<file path="config.mk">
export PLATFORM = ihp-sg13g2
export DESIGN_NAME = mem_xbar
export DESIGN_NICKNAME = d
export VERILOG_FILES = /design/src/rtl/mem_xbar_pkg.sv /design/src/rtl/mem_xbar_dec.sv /design/src/rtl/mem_xbar.sv
export SDC_FILE = /design/constraint.sdc
export NUM_CORES = 1
export LEC_CHECK = 0
export ABC_AREA = 1
export ABC_CLOCK_PERIOD_IN_PS = 1600
export BUFFER_PORTS_ARGS = -buffer_cell sg13g2_buf_2
export CORE_MARGIN = 25
export CORE_UTILIZATION = 35
export CTS_BUF_LIST = sg13g2_buf_8
export CTS_CLUSTER_SIZE = 7
export DETAILED_ROUTE_END_ITERATION = 10
export GPL_TIMING_DRIVEN = 0
export RECOVER_POWER = 25
export SLEW_MARGIN = 20
export SYNTH_ARGS = -nofsm -noshare
export SYNTH_HDL_FRONTEND = slang
export SYNTH_SLANG_ARGS = --single-unit
</file>
<file path="constraint.sdc">
create_clock -name clk -period 1.6 [get_ports clk]
set_input_delay 0.32 -clock clk [delete_from_list [all_inputs] [get_ports clk]]
set_output_delay 0.32 -clock clk [all_outputs]
set_load 0.05 [all_outputs]
</file>
<file path="src/rtl/mem_xbar_pkg.sv">
// mem_xbar_pkg: shared FSM states, master indices and limits for the crossbar
package mem_xbar_pkg;
  typedef enum logic [1:0] {IDLE, PEND, BUSY, DERR} st_e;
  localparam int IMST = 0;
  localparam int DMST = 1;
  localparam int MAX_NSLV = 8;
  function automatic int oh2idx(input logic [MAX_NSLV-1:0] oh);
    oh2idx = 0;
    for (int i = 0; i < MAX_NSLV; i++) if (oh[i]) oh2idx = i;
  endfunction
endpackage

</file>
<file path="src/rtl/mem_xbar_dec.sv">
// mem_xbar_dec: address decoder giving one-hot region hit (lowest index wins), miss flag and region offset
module mem_xbar_dec #(
  parameter int NSLV = 4,
  parameter int ADDR_W = 32,
  parameter logic [NSLV*ADDR_W-1:0] SLV_BASE = '0,
  parameter logic [NSLV*ADDR_W-1:0] SLV_SIZE = '0
) (
  input  logic [ADDR_W-1:0] addr_i,
  output logic [NSLV-1:0]   hit_o,
  output logic              miss_o,
  output logic [ADDR_W-1:0] off_o
);
  // scan from the top so the lowest matching region overrides the others
  always_comb begin
    hit_o = '0;
    miss_o = 1'b1;
    off_o = '0;
    for (int i = NSLV - 1; i >= 0; i--)
      if (addr_i >= SLV_BASE[i*ADDR_W +: ADDR_W] &&
          addr_i - SLV_BASE[i*ADDR_W +: ADDR_W] < SLV_SIZE[i*ADDR_W +: ADDR_W]) begin
        hit_o = '0;
        hit_o[i] = 1'b1;
        miss_o = 1'b0;
        off_o = addr_i - SLV_BASE[i*ADDR_W +: ADDR_W];
      end
  end
endmodule

</file>
<file path="src/rtl/mem_xbar.sv">
// mem_xbar: 2-master x NSLV-slave memory crossbar; define MEM_XBAR_RR_EN for per-slave round-robin, else data master has fixed priority
module mem_xbar import mem_xbar_pkg::*; #(
  parameter int NSLV = 4,
  parameter int ADDR_W = 32,
  parameter int DATA_W = 32,
  parameter logic [NSLV*ADDR_W-1:0] SLV_BASE = {32'h3000_0000, 32'h2000_0000, 32'h1000_0000, 32'h0000_0000},
  parameter logic [NSLV*ADDR_W-1:0] SLV_SIZE = {4{32'h1000_0000}}
) (
  input  logic                     clk,
  input  logic                     rst,
  input  logic                     imemory_valid,
  input  logic                     imemory_instr,
  input  logic [ADDR_W-1:0]        imemory_addr,
  input  logic [DATA_W-1:0]        imemory_wdata,
  input  logic [DATA_W/8-1:0]      imemory_wstrb,
  output logic [DATA_W-1:0]        imemory_rdata,
  output logic                     imemory_ready,
  output logic                     imemory_err,
  input  logic                     dmemory_valid,
  input  logic                     dmemory_instr,
  input  logic [ADDR_W-1:0]        dmemory_addr,
  input  logic [DATA_W-1:0]        dmemory_wdata,
  input  logic [DATA_W/8-1:0]      dmemory_wstrb,
  output logic [DATA_W-1:0]        dmemory_rdata,
  output logic                     dmemory_ready,
  output logic                     dmemory_err,
  output logic [NSLV-1:0]          slv_valid,
  output logic [NSLV-1:0]          slv_instr,
  output logic [NSLV*ADDR_W-1:0]   slv_addr,
  output logic [NSLV*DATA_W-1:0]   slv_wdata,
  output logic [NSLV*DATA_W/8-1:0] slv_wstrb,
  input  logic [NSLV*DATA_W-1:0]   slv_rdata,
  input  logic [NSLV-1:0]          slv_ready
);
  localparam int SW = DATA_W / 8;
  localparam int IW = NSLV > 1 ? $clog2(NSLV) : 1;
  logic              m_valid [2];
  logic              m_instr [2];
  logic [ADDR_W-1:0] m_addr  [2];
  logic [DATA_W-1:0] m_wdata [2];
  logic [SW-1:0]     m_wstrb [2];
  logic [NSLV-1:0]   d_hit   [2];
  logic              d_miss  [2];
  logic [ADDR_W-1:0] d_off   [2];
  st_e               st_q      [2];
  logic [NSLV-1:0]   l_hit_q   [2];
  logic              l_instr_q [2];
  logic [ADDR_W-1:0] l_off_q   [2];
  logic [DATA_W-1:0] l_wdata_q [2];
  logic [SW-1:0]     l_wstrb_q [2];
  logic [IW-1:0]     own_q     [2];
  logic              r_v     [2];
  logic [NSLV-1:0]   r_hit   [2];
  logic              r_instr [2];
  logic [ADDR_W-1:0] r_off   [2];
  logic [DATA_W-1:0] r_wdata [2];
  logic [SW-1:0]     r_wstrb [2];
  logic [NSLV-1:0]   gnt     [2];
  logic              g_v     [2];
  logic [DATA_W-1:0] rsp_rdata [2];
  logic              rsp_ready [2];
  logic              rsp_err   [2];
  logic [NSLV-1:0]   want_i, want_d, sel_d, busy_q, issue;
`ifdef MEM_XBAR_RR_EN
  logic [NSLV-1:0]   ptr_q;
  logic [NSLV-1:0]   cont;
`endif
  assign m_valid[IMST] = imemory_valid;
  assign m_instr[IMST] = imemory_instr;
  assign m_addr[IMST]  = imemory_addr;
  assign m_wdata[IMST] = imemory_wdata;
  assign m_wstrb[IMST] = imemory_wstrb;
  assign m_valid[DMST] = dmemory_valid;
  assign m_instr[DMST] = dmemory_instr;
  assign m_addr[DMST]  = dmemory_addr;
  assign m_wdata[DMST] = dmemory_wdata;
  assign m_wstrb[DMST] = dmemory_wstrb;
  assign imemory_rdata = rsp_rdata[IMST];
  assign imemory_ready = rsp_ready[IMST];
  assign imemory_err   = rsp_err[IMST];
  assign dmemory_rdata = rsp_rdata[DMST];
  assign dmemory_ready = rsp_ready[DMST];
  assign dmemory_err   = rsp_err[DMST];
  for (genvar m = 0; m < 2; m++) begin : g_dec
    mem_xbar_dec #(.NSLV(NSLV), .ADDR_W(ADDR_W), .SLV_BASE(SLV_BASE), .SLV_SIZE(SLV_SIZE)) u_dec (
      .addr_i(m_addr[m]), .hit_o(d_hit[m]), .miss_o(d_miss[m]), .off_o(d_off[m])
    );
  end
  // active request per master: a fresh mapped pulse in IDLE, or the latched one in PEND
  always_comb begin
    for (int m = 0; m < 2; m++) begin
      r_v[m]     = st_q[m] == PEND || (st_q[m] == IDLE && m_valid[m] && !d_miss[m]);
      r_hit[m]   = st_q[m] == PEND ? l_hit_q[m]   : d_hit[m];
      r_instr[m] = st_q[m] == PEND ? l_instr_q[m] : m_instr[m];
      r_off[m]   = st_q[m] == PEND ? l_off_q[m]   : d_off[m];
      r_wdata[m] = st_q[m] == PEND ? l_wdata_q[m] : m_wdata[m];
      r_wstrb[m] = st_q[m] == PEND ? l_wstrb_q[m] : m_wstrb[m];
    end
  end
  // per-slave arbitration; a slave is only granted while free
  always_comb begin
    want_i = r_v[IMST] ? r_hit[IMST] : '0;
    want_d = r_v[DMST] ? r_hit[DMST] : '0;
`ifdef MEM_XBAR_RR_EN
    sel_d = want_d & (~want_i | ptr_q);
    cont  = ~busy_q & want_i & want_d;
`else
    sel_d = want_d;
`endif
    gnt[DMST] = ~busy_q & sel_d;
    gnt[IMST] = ~busy_q & want_i & ~sel_d;
    issue = gnt[DMST] | gnt[IMST];
    g_v[DMST] = |gnt[DMST];
    g_v[IMST] = |gnt[IMST];
  end
  // slave request channels, zero whenever no request is issued or reset is held
  always_comb begin
    slv_valid = '0;
    slv_instr = '0;
    slv_addr  = '0;
    slv_wdata = '0;
    slv_wstrb = '0;
    for (int s = 0; s < NSLV; s++)
      if (rst && issue[s]) begin
        slv_valid[s] = 1'b1;
        slv_instr[s] = sel_d[s] ? r_instr[DMST] : r_instr[IMST];
        slv_addr[s*ADDR_W +: ADDR_W] = sel_d[s] ? r_off[DMST] : r_off[IMST];
        slv_wdata[s*DATA_W +: DATA_W] = sel_d[s] ? r_wdata[DMST] : r_wdata[IMST];
        slv_wstrb[s*SW +: SW] = sel_d[s] ? r_wstrb[DMST] : r_wstrb[IMST];
      end
  end
  // master responses: owning slave routed through in BUSY, error beat in DERR
  always_comb begin
    for (int m = 0; m < 2; m++) begin
      rsp_rdata[m] = (rst && st_q[m] == BUSY) ? slv_rdata[int'(own_q[m])*DATA_W +: DATA_W] : '0;
      rsp_ready[m] = rst && ((st_q[m] == BUSY && slv_ready[own_q[m]]) || st_q[m] == DERR);
      rsp_err[m]   = rst && st_q[m] == DERR;
    end
  end
  // per-master FSM with request latch and owned-slave index
  always_ff @(posedge clk or negedge rst)
    if (!rst) begin
      for (int m = 0; m < 2; m++) begin
        st_q[m] <= IDLE;
        l_hit_q[m] <= '0;
        l_instr_q[m] <= 1'b0;
        l_off_q[m] <= '0;
        l_wdata_q[m] <= '0;
        l_wstrb_q[m] <= '0;
        own_q[m] <= '0;
      end
    end else begin
      for (int m = 0; m < 2; m++) begin
        if (st_q[m] == IDLE && m_valid[m]) begin
          l_hit_q[m] <= d_hit[m];
          l_instr_q[m] <= m_instr[m];
          l_off_q[m] <= d_off[m];
          l_wdata_q[m] <= m_wdata[m];
          l_wstrb_q[m] <= m_wstrb[m];
        end
        if (g_v[m]) own_q[m] <= IW'(oh2idx(MAX_NSLV'(r_hit[m])));
        case (st_q[m])
          IDLE: if (m_valid[m]) st_q[m] <= d_miss[m] ? DERR : g_v[m] ? BUSY : PEND;
          PEND: if (g_v[m]) st_q[m] <= BUSY;
          BUSY: if (slv_ready[own_q[m]]) st_q[m] <= IDLE;
          default: st_q[m] <= IDLE;
        endcase
      end
    end
  // slave occupancy from issue through its ready beat
  always_ff @(posedge clk or negedge rst)
    if (!rst) busy_q <= '0;
    else busy_q <= issue | (busy_q & ~slv_ready);
`ifdef MEM_XBAR_RR_EN
  // pointer bit set means the data master wins the next contention on that slave
  always_ff @(posedge clk or negedge rst)
    if (!rst) ptr_q <= '1;
    else ptr_q <= (ptr_q & ~cont) | (~sel_d & cont);
`endif
endmodule

</file>
==> results of run 1 <==
==> cell usage in the layout, fill, tap and decap left out, drive strengths merged <==
cell type	instances
buf	1393
nor2	106
inv	246
a21oi	609
nor2b	5
nand2	643
nand3	104
tielo	16
dfrbpq	150
nand2b	2
o21ai	304
nor3	4
==> worst max-delay path: stages <==
cell,delay (ns)
buf_2,0.06
nor2_2,0.13
buf_8,0.12
buf_4,0.12
nand3_1,0.11
nand2_2,0.09
nand2_2,0.08
buf_8,0.09
inv_8,0.03
nand2_2,0.07
nand2_2,0.08
inv_4,0.04
nor2_2,0.07
buf_2,0.10
inv_4,0.03
buf_8,0.07
buf_16,0.09
buf_16,0.08
buf_16,0.08
a21oi_2,0.10
buf_8,0.12
==> layout make-up <==
class,count,area share
repair buffers,1053,0.3617
multi-input cells,1777,0.3514
flip-flops and latches,150,0.1501
plain buffers,291,0.08148
inverters,236,0.02832
clock buffers,49,0.02358
tie cells,16,0.002369
clock inverters,10,0.001111
==> report_power, final <==
part | total, mW | internal [mW] | switching [mW]
clock | 3.61 | 2.26 | 1.35
combinational | 21.5 | 9.35 | 12.2
sequential | 7.85 | 7.36 | 0.486
total | 33.0 | 19.0 | 14.0
==> sequential cells by signal, summed over array words and instances, names as in the netlist <==
register / cells
own_q: 4
st_q: 4
l_wstrb_q: 8
l_wdata_q: 64
busy_q: 4
l_off_q: 56
l_instr_q: 2
l_hit_q: 8
==> worst paths after layout <==
| kind | from | to | slack, ns | cells after the start |
|---|---|---|---|---|
| max | dmemory_addr[30] | slv_addr[88] | -0.82 | 21 |
| min | slv_ready[0] | busy_q[0] | 0.15 | 2 |
| max reg2reg | st_q[2] | busy_q[2] | -0.66 | 26 |
| min reg2reg | l_wdata_q[25] | l_wdata_q[25] | 0.29 | 2 |
| max in group asynchronous | rst | l_wdata_q[20] | 0.16 | 5 |
| min in group asynchronous | rst | l_wstrb_q[6] | 0.61 | 3 |
==> logic make-up after synthesis <==
kind of cell           Yosys count  synth area share
AOI/OAI and AO/OA              913            0.3345
and+or+nand+nor                864            0.2344
buffers and inverters          539            0.1693
DFF                            150            0.2616
other                            1         0.0002584
==> timing repair <==
| action | in CTS | in global routing |
|---|---|---|
| resized for setup | 1310 | 245 |
| hold buffers | 0 | 0 |
| pin swaps | 117 | 62 |
| setup endpoints to repair | 384 | 434 |
| setup buffers | 249 | 90 |
==> routing by layer <==
metal	track usage	vias to the layer above
Metal5	0.002327	-
Metal4	0.03022	84
Metal3	0.2386	1653
Metal2	0.3680	11020
Metal1	-	10330
==> through the flow <==
stage	TNS, ns	cells
after floorplan	-82.67	2482
after global placement	-850.30	3087
after detailed placement	-558.37	3315
after CTS	-187.91	3612
after global routing	-252.43	3582
final	-212.04	3582
==> run summary, run 1 <==
Outcome: finished, violations left
Failing checks: fanout limit, setup timing
Via Count: 23090
Die height: 333.3 um
1st-iter DRT viols: 2021
# nets final: 3848
Largest buffer count on any clock path: 3
Placement row count: 74
Critical path type: in -> out
Top Metal Used: Metal5
Multi-input logic area: 17220 um^2
CTS Buf Count: 49
Mapped Avg Cell Area: 11.38 um^2
Via/cell ratio: 6.445
DRT Pass-1 Iters: 5
Fin Clk Skew: 0.008718 ns
HPWL after DPL: 105500 um
Finished Core Util: 0.6198
Ys Warns: 1
Pre-CTS WS: -2.067 ns
Yosys cell types: 23
Antenna cell count: 0
Final wirelength: 137900 um
Post-synth top flop: dfrbpq_1
IO Count: 622
Metal3 routed WL: 58900 um
Hold_ws: 0.1542 ns
CTS clk-pin slew, worst paths: 0.03 ns
Clock Root Buffer: buf_8
Count leader, synth: nand2_1
CTS tree: built
Worst setup EP type: primary output
Largest cells by area after synthesis: dfrbpq_1 26%, nand2_1 16%, a21oi_1 13%
H-tree depth: 5
Period minus WS final: 2.419 ns
Initial antenna violation count: 0
Dpl cell area: 35690 um^2
Crit path max fanout: 8
Slew Limit Fails: 0
Final Cell Area: 49010 um^2
Final hold violations: 0
Total design power: 32.97 mW
Final Cycle Share: 1.512
Worst slew margin: 0.8802
Sequential-to-total area share from yosys stat: 0.2616
First-pass GRT wire length: 191400 um
Well Taps: 0
Metal4 WL: 14350 um
DRT Metal2 WL: 63680 um
Die W: 333.3 um
CP Launch Type: input pin
Yosys top cell by area: dfrbpq_1
Core ar.: 79080 um^2
Die area: 111100 um^2
Port bufs: 605
Clock sink count: 150
F_max: 0.4133 GHz
Yosys reg bits: 150
Final setup margin: -0.8193 ns
DR WL/cell: 38.50 um
RSZ-0062 raised after global routing: yes
Reg area: 7357 um^2
Ratio of cells with drive above 1 in the final layout: 0.4372
Max cap viols: 0
Worst EP required: 1.28 ns
Synth Instances: 2467
Static leakage power: 2475 nW
P&R area growth vs syn: 74.52%
Fill count: 4012
Mapped Area: 28090 um^2
Aggregate global-route resource usage: 0.1559
Post-synth top area share: 0.2616
GPL Wtd Cong: 0.6548
Max-fanout violation count: 1
PD cells: 672.7 nW/um^2
Vias in the first global route: 22090
Worst IR drop on VDD: 16.24 mV
Largest net degree at the start of global routing: 17
GR Overflow Total: 0
Worst-Margin Slew: 0.3003 ns
Initial core utilization: 0.3551
Worst skew pair latency: 0.32 ns
Worst EP arrival: 2.10 ns
DRC: 0
Routed Antenna Nets: 0
Final setup vio count: 346
Synth cell count leaders: 628 x nand2_1, 405 x a21oi_1, 304 x o21ai_1, 229 x buf_1, 222 x inv_1
Hold Crit Class: in -> reg
No activity file was read; power rests on OpenSTA's default activity.
==> run 2: changes to the inputs <==
Settings changed: SKIP_LAST_GASP from default to 1.
==> run summary, run 2 (same netlist as run 1, synthesis figures left out) <==
Worst-path cell with the longest stage delay: nor2_2
Fin Clk Skew: 0.009137 ns (+0.0004194 ns)
Hold_ws: 0.1524 ns (-0.001748 ns)
CTS Buf Count: 49 (unchanged)
Clock Root Buffer: buf_8
Finished Core Util: 0.6143 (-0.005460)
Non-Filler Instances: 3577 (-0.14%)
Antenna cell count: 0 (unchanged)
CTS clk-pin slew, worst paths: 0.03 ns (about the same)
Worst EP arrival: 2.12 ns (+0.02 ns)
HPWL after DPL: 105500 um (unchanged)
Worst-Margin Slew: 0.3137 ns (+0.01336 ns)
Crit path max fanout: 8 (unchanged)
Largest net degree at the start of global routing: 17 (unchanged)
Period minus WS final: 2.444 ns (+0.02436 ns)
F_max: 0.4092 GHz (-1.0%)
Worst skew pair latency: 0.32 ns (about the same)
Die height: 333.3 um (unchanged)
Fill count: 4043 (+0.77%)
Most common cell after layout, fill and taps aside: nand2_1
Max FFs per register: 64 (unchanged)
CTS tree: built
Static leakage power: 2491 nW (+0.63%)
Largest buffer count on any clock path: 3 (unchanged)
Final wirelength: 137800 um (-0.12%)
Initial core utilization: 0.3551 (unchanged)
PD cells: 668.3 nW/um^2 (-0.65%)
DRC: 0 (unchanged)
Most frequent CP cell: buf_8
Routed Antenna Nets: 0 (unchanged)
Worst slew margin: 0.8749 (-0.005329)
Well Taps: 0 (unchanged)
Core ar.: 79080 um^2 (unchanged)
Failing checks: fanout limit, setup timing
Hold Crit Class: in -> reg
Pre-CTS WS: -2.067 ns (unchanged)
Reg2reg start: st_q[2]
R2R Setup Slk: -0.66 ns (about the same)
RSZ-0062 raised after global routing: yes
GPL Wtd Cong: 0.6548 (unchanged)
# nets final: 3843 (-0.13%)
Aggregate global-route resource usage: 0.1553 (-0.0005744)
Final hold violations: 0 (unchanged)
Crit-path cells: buf_2 > nor2_2 > buf_8 > buf_4 > nand3_1 > nand2_2 > buf_1 > nor2b_2 > buf_8 > nand2_2 > nand2_2 > inv_2 > nor2_2 > inv_4 > buf_4 > buf_8 > buf_8 > buf_16 > buf_16 > a21oi_2 > buf_8
1st-iter DRT viols: 1889 (-6.5%)
Buffer and inverter count on the worst path: 13 (unchanged)
Final setup vio count: 373 (+7.8%)
Outcome: finished, violations left
Reg2Reg Depth: 26 (unchanged)
Worst hold path startpoint: slv_ready[0]
Clock sink count: 150 (unchanged)
H-tree depth: 5 (unchanged)
Slew Limit Fails: 0 (unchanged)
DRT Pass-1 Iters: 5 (unchanged)
Worst EP required: 1.28 ns (about the same)
Via/cell ratio: 6.453 (+0.13%)
Hold buffers post-CTS: 0 (unchanged)
Initial antenna violation count: 0 (unchanged)
Dpl cell area: 35690 um^2 (unchanged)
P&R area growth vs syn: 72.98%
Max cap viols: 0 (unchanged)
DR WL/cell: 38.51 um (about the same)
Worst IR drop on VDD: 14.53 mV (-11%)
Hold endpoint: busy_q[0]
Final Cycle Share: 1.527 (+0.01522)
Placement row count: 74 (unchanged)
Max-fanout violation count: 1 (unchanged)
GR Overflow Total: 0 (unchanged)
Setup TNS: -220.10 ns (-8.058 ns)
Die area: 111100 um^2 (unchanged)
Total design power: 32.47 mW (-1.5%)
Crit-path leading delay family: buffers and inverters
Via Count: 23080 (-0.0087%)
Terminus of the critical flop-to-flop path: busy_q[2]
Biggest register: l_wdata_q
Port bufs: 605 (unchanged)
Biggest regs: l_wdata_q (64), l_off_q (56)
Final Cell Area: 48580 um^2 (-0.88%)
Die W: 333.3 um (unchanged)
Ratio of cells with drive above 1 in the final layout: 0.4272 (-0.01001)
IO Count: 622 (unchanged)
Worst setup EP type: primary output
Commonest non-fill, non-tap cells in the layout: 572 x nand2_1, 469 x buf_8, 421 x buf_2, 379 x a21oi_2, 352 x buf_1
Hold-critical path depth: 2 (unchanged)
Final setup margin: -0.8437 ns (-0.02436 ns)
Crit path largest cell delay: 0.12 ns (about the same)
First-pass GRT wire length: 190800 um (-0.32%)
Critical path type: in -> out
CP Launch Type: input pin
Cell Count Post-Placement: 3315 (unchanged)
Vias in the first global route: 22120 (+0.13%)
## run 2: cell types whose count changed in the layout (fill, tap and decap cells not counted)
| cell | delta |
|---|---|
| nand2_1 | +17 |
| nand2_2 | -17 |
| buf_1 | +13 |
| buf_2 | -13 |
| buf_16 | -10 |
| buf_8 | +5 |
| nor2_1 | +3 |
| nor2_2 | -3 |
## run 2: where the power goes
part | internal [mW] | total (mW) | switching, mW
Clock | 2.26 | 3.62 | 1.36
Combinational | 8.93 | 21.0 | 12.1
Sequential | 7.36 | 7.84 | 0.477
Total | 18.6 | 32.5 | 13.9
## run 2: worst register-to-register path: stages, from the launching register on
cell and delay, ns:
dfrbpq_2 0.20, inv_2 0.06, nor2_2 0.09, buf_8 0.11
inv_4 0.04, buf_8 0.07, buf_4 0.10, a21oi_2 0.13
nand2_2 0.10, nand2_2 0.07, inv_4 0.04, buf_1 0.07
buf_1 0.07, buf_1 0.07, buf_1 0.07, buf_1 0.07
buf_1 0.08, buf_1 0.07, buf_1 0.07, buf_1 0.07
buf_1 0.07, buf_1 0.07, buf_1 0.06, buf_1 0.06
buf_1 0.06, buf_1 0.07, o21ai_1 0.06
## run 2: what timing repair did
item	4_1_cts	5_1_grt
setup buffers	249	85
setup endpoints to repair	384	433
pin swaps	95	44
resized for setup	1271	230
## run 2: cell type report
type                            count  area, um^2  area share
Timing Repair Buffer             1049       17420      0.3586
Clock inverter                     10       54.43    0.001120
Sequential cell                   150        7357      0.1514
Multi-Input combinational cell   1777       17150      0.3530
Clock buffer                       49        1156     0.02379
Buffer                            290        3937     0.08104
Inverter                          236        1388     0.02857
Tie cell                           16       116.1    0.002390
## run 2: worst max-delay path by stage
| stage | startpoint | to | cells past startpoint |
|---|---|---|---|
| after global routing | st_q[1] | slv_addr[113] | 19 |
| after floorplan | dmemory_addr[31] | slv_addr[100] | 15 |
| after detailed placement | rst | slv_wdata[30] | 15 |
| after CTS | st_q[1] | st_q[0] | 33 |
| after global placement | rst | slv_wdata[30] | 8 |
| final | dmemory_addr[30] | slv_wdata[101] | 21 |
## run 2: per-layer routing
| metal | global-route usage | wire length (um) | up-vias |
|---|---|---|---|
| Metal5 | 0.003368 | 1320 | - |
| Metal2 | 0.3642 | 63340 | 11030 |
| Metal4 | 0.03170 | 14540 | 90 |
| Metal3 | 0.2374 | 58570 | 1638 |
| Metal1 | - | - | 10330 |
==> run 3: changes to the inputs <==
Settings changed: REMOVE_ABC_BUFFERS from default to 1, SLEW_MARGIN 20 to 30.
==> run summary, run 3 (same netlist as run 1, synthesis figures left out) <==
Routed Antenna Nets: 0 (unchanged)
Antenna cell count: 0 (unchanged)
Max-fanout violation count: 1 (unchanged)
Placement row count: 74 (unchanged)
Period minus WS final: 2.547 ns (+0.1038 ns)
Switching Fraction: 0.4452 (+0.01654)
Initial antenna violation count: 1 (+1)
Worst slew margin: 0.8577 (-0.01720)
Worst setup EP type: primary output
Die area: 111100 um^2 (unchanged)
Ratio of cells with drive above 1 in the final layout: 0.3578 (-0.06933)
Commonest non-fill, non-tap cells in the layout: 619 x nand2_1, 426 x buf_2, 333 x buf_8, 333 x buf_1, 320 x a21oi_1
Worst EP arrival: 2.23 ns (+0.11 ns)
R2R Setup Slk: -0.79 ns (-0.13 ns)
Final Cycle Share: 1.592 (+0.06487)
Port bufs: 605 (unchanged)
Worst IR drop on VDD: 10.99 mV (-24%)
CTS tree: built
RSZ-0062 raised after global routing: yes
Final setup vio count: 394 (+5.6%)
Non-Filler Instances: 3373 (-5.7%)
Critical path type: in -> out
Max cap viols: 0 (unchanged)
Initial core utilization: 0.3551 (unchanged)
Fin Clk Skew: 0.01004 ns (+0.0009030 ns)
F_max: 0.3926 GHz (-4.1%)
Final hold violations: 0 (unchanged)
DRT Pass-1 Iters: 5 (unchanged)
Fill count: 4450 (+10%)
Clock Root Buffer: buf_8
Cell Count Post-Placement: 3163 (-4.6%)
Multi-input logic area: 16490 um^2 (-3.9%)
First-pass GRT wire length: 178500 um (-6.5%)
Worst EP required: 1.28 ns (about the same)
Clk network pwr share: 0.127 (+0.015)
Die height: 333.3 um (unchanged)
HPWL after DPL: 102600 um (-2.8%)
Outcome: finished, violations left
Vias in the first global route: 20870 (-5.6%)
Most common cell after layout, fill and taps aside: nand2_1
PD cells: 673.4 nW/um^2 (+0.75%)
Final wirelength: 132200 um (-4.0%)
Final setup margin: -0.9474 ns (-0.1038 ns)
1st-iter DRT viols: 2130 (+13%)
Slew Limit Fails: 0 (unchanged)
Biggest register: l_wdata_q
Switch Pwr: 12.75 mW (-8.4%)
Hold Crit Class: in -> reg
GPL Wtd Cong: 0.6586 (+0.58%)
Static leakage power: 2715 nW (+9.0%)
Well Taps: 0 (unchanged)
Total design power: 28.63 mW (-12%)
Via/cell ratio: 6.618 (+2.5%)
Reg area: 7361 um^2 (about the same)
GR Overflow Total: 0 (unchanged)
# nets final: 3639 (-5.3%)
Int Pwr: 15.88 mW (-14%)
Biggest regs: l_wdata_q (64), l_off_q (56)
CTS Buf Count: 49 (unchanged)
Comb power frac: 0.598 (-0.049)
Max FFs per register: 64 (unchanged)
Worst skew pair latency: 0.31 ns (about the same)
Failing checks: fanout limit, setup timing
DRC: 0 (unchanged)
CP Launch Type: input pin
CTS clk-pin slew, worst paths: 0.03 ns (about the same)
Crit path max fanout: 8 (unchanged)
P&R area growth vs syn: 51.41%
Clock sink count: 150 (unchanged)
Die W: 333.3 um (unchanged)
Via Count: 22320 (-3.3%)
Aggregate global-route resource usage: 0.1446 (-0.01072)
Largest buffer count on any clock path: 3 (unchanged)
Power share of the sequential group: 0.275 (+0.034)
Worst-Margin Slew: 0.3568 ns (+0.04313 ns)
H-tree depth: 5 (unchanged)
Largest net degree at the start of global routing: 17 (unchanged)
DR WL/cell: 39.21 um (+1.8%)
IO Count: 622 (unchanged)
Core ar.: 79080 um^2 (unchanged)
==> run 3: timing repair <==
| item | CTS | global route |
|---|---|---|
| setup buffers | 148 | 71 |
| hold buffers | 0 | 0 |
| pin swaps | 15 | 8 |
| setup endpoints to repair | 415 | 445 |
| endpoints found under the hold margin | 0 | 0 |
| gates resized for setup | 585 | 440 |
==> run 3: final timing paths <==
check / start / end / cells after the start
hold reg to reg: l_wdata_q[30] / l_wdata_q[30] / 2
setup reg to reg: st_q[1] / own_q[0] / 30
max in group asynchronous: rst / l_wdata_q[42] / 4
min in group asynchronous: rst / l_off_q[45] / 1
hold / removal: slv_ready[2] / busy_q[2] / 2
setup / recovery: dmemory_addr[30] / slv_wstrb[8] / 23
==> run 3: routing by layer <==
layer   track usage  vias to the layer above  wire length (um)
Metal5            0                        -              1031
Metal4      0.02851                      125             14380
Metal3       0.2463                     1711             61800
Metal2       0.3123                    10590             55020
Metal1            -                     9893                 -
==> run 3: critical path, cell delays in order <==
cell     delay, ns
buf_2         0.06
nor2_2        0.10
buf_8         0.11
buf_8         0.08
buf_8         0.09
nand3_1       0.11
nand2_2       0.06
nand2_2       0.09
buf_8         0.10
buf_16        0.08
inv_16        0.03
buf_16        0.06
nand2_2       0.08
nand2_2       0.07
inv_2         0.04
buf_1         0.07
nor2_2        0.11
inv_4         0.08
buf_4         0.10
buf_16        0.08
buf_8         0.09
a21oi_2       0.09
buf_8         0.11
==> run 3: cell type report <==
| cell class | count | share of cell area |
|---|---|---|
| Multi-Input combinational cell | 1777 | 0.3877 |
| Sequential cell | 150 | 0.1731 |
| Tie cell | 16 | 0.002731 |
| Clock inverter | 10 | 0.001280 |
| Clock buffer | 49 | 0.02718 |
| Timing Repair Buffer | 1135 | 0.3729 |
| Inverter | 236 | 0.03507 |
==> run 3: power groups by stage <==
| stage | clock, mW | combinational, mW | sequential, mW |
|---|---|---|---|
| floorplan | 0 | 7.96 | 7.94 |
| global placement | 0 | 10.7 | 8.14 |
| detailed placement | 0 | 12.8 | 7.84 |
| CTS | 3.61 | 14.7 | 7.80 |
| global route | 3.82 | 18.2 | 7.96 |
| finish | 3.63 | 17.1 | 7.87 |
==> run 3: per-stage QoR <==
step	hold slack [ns]	worst slack [ns]	utilization	instance area [um^2]	setup TNS, ns
global placement	0.2788	-5.306	0.3827	30260	-1926.67
detailed placement	0.2823	-3.258	0.4175	33010	-756.92
global route	0.1218	-1.084	0.5377	42520	-287.31
floorplan	0.2661	-2.830	-	24780	-887.63
finish	0.1595	-0.9474	0.5377	42520	-234.17
CTS	0.1210	-0.7856	0.4960	39220	-258.40
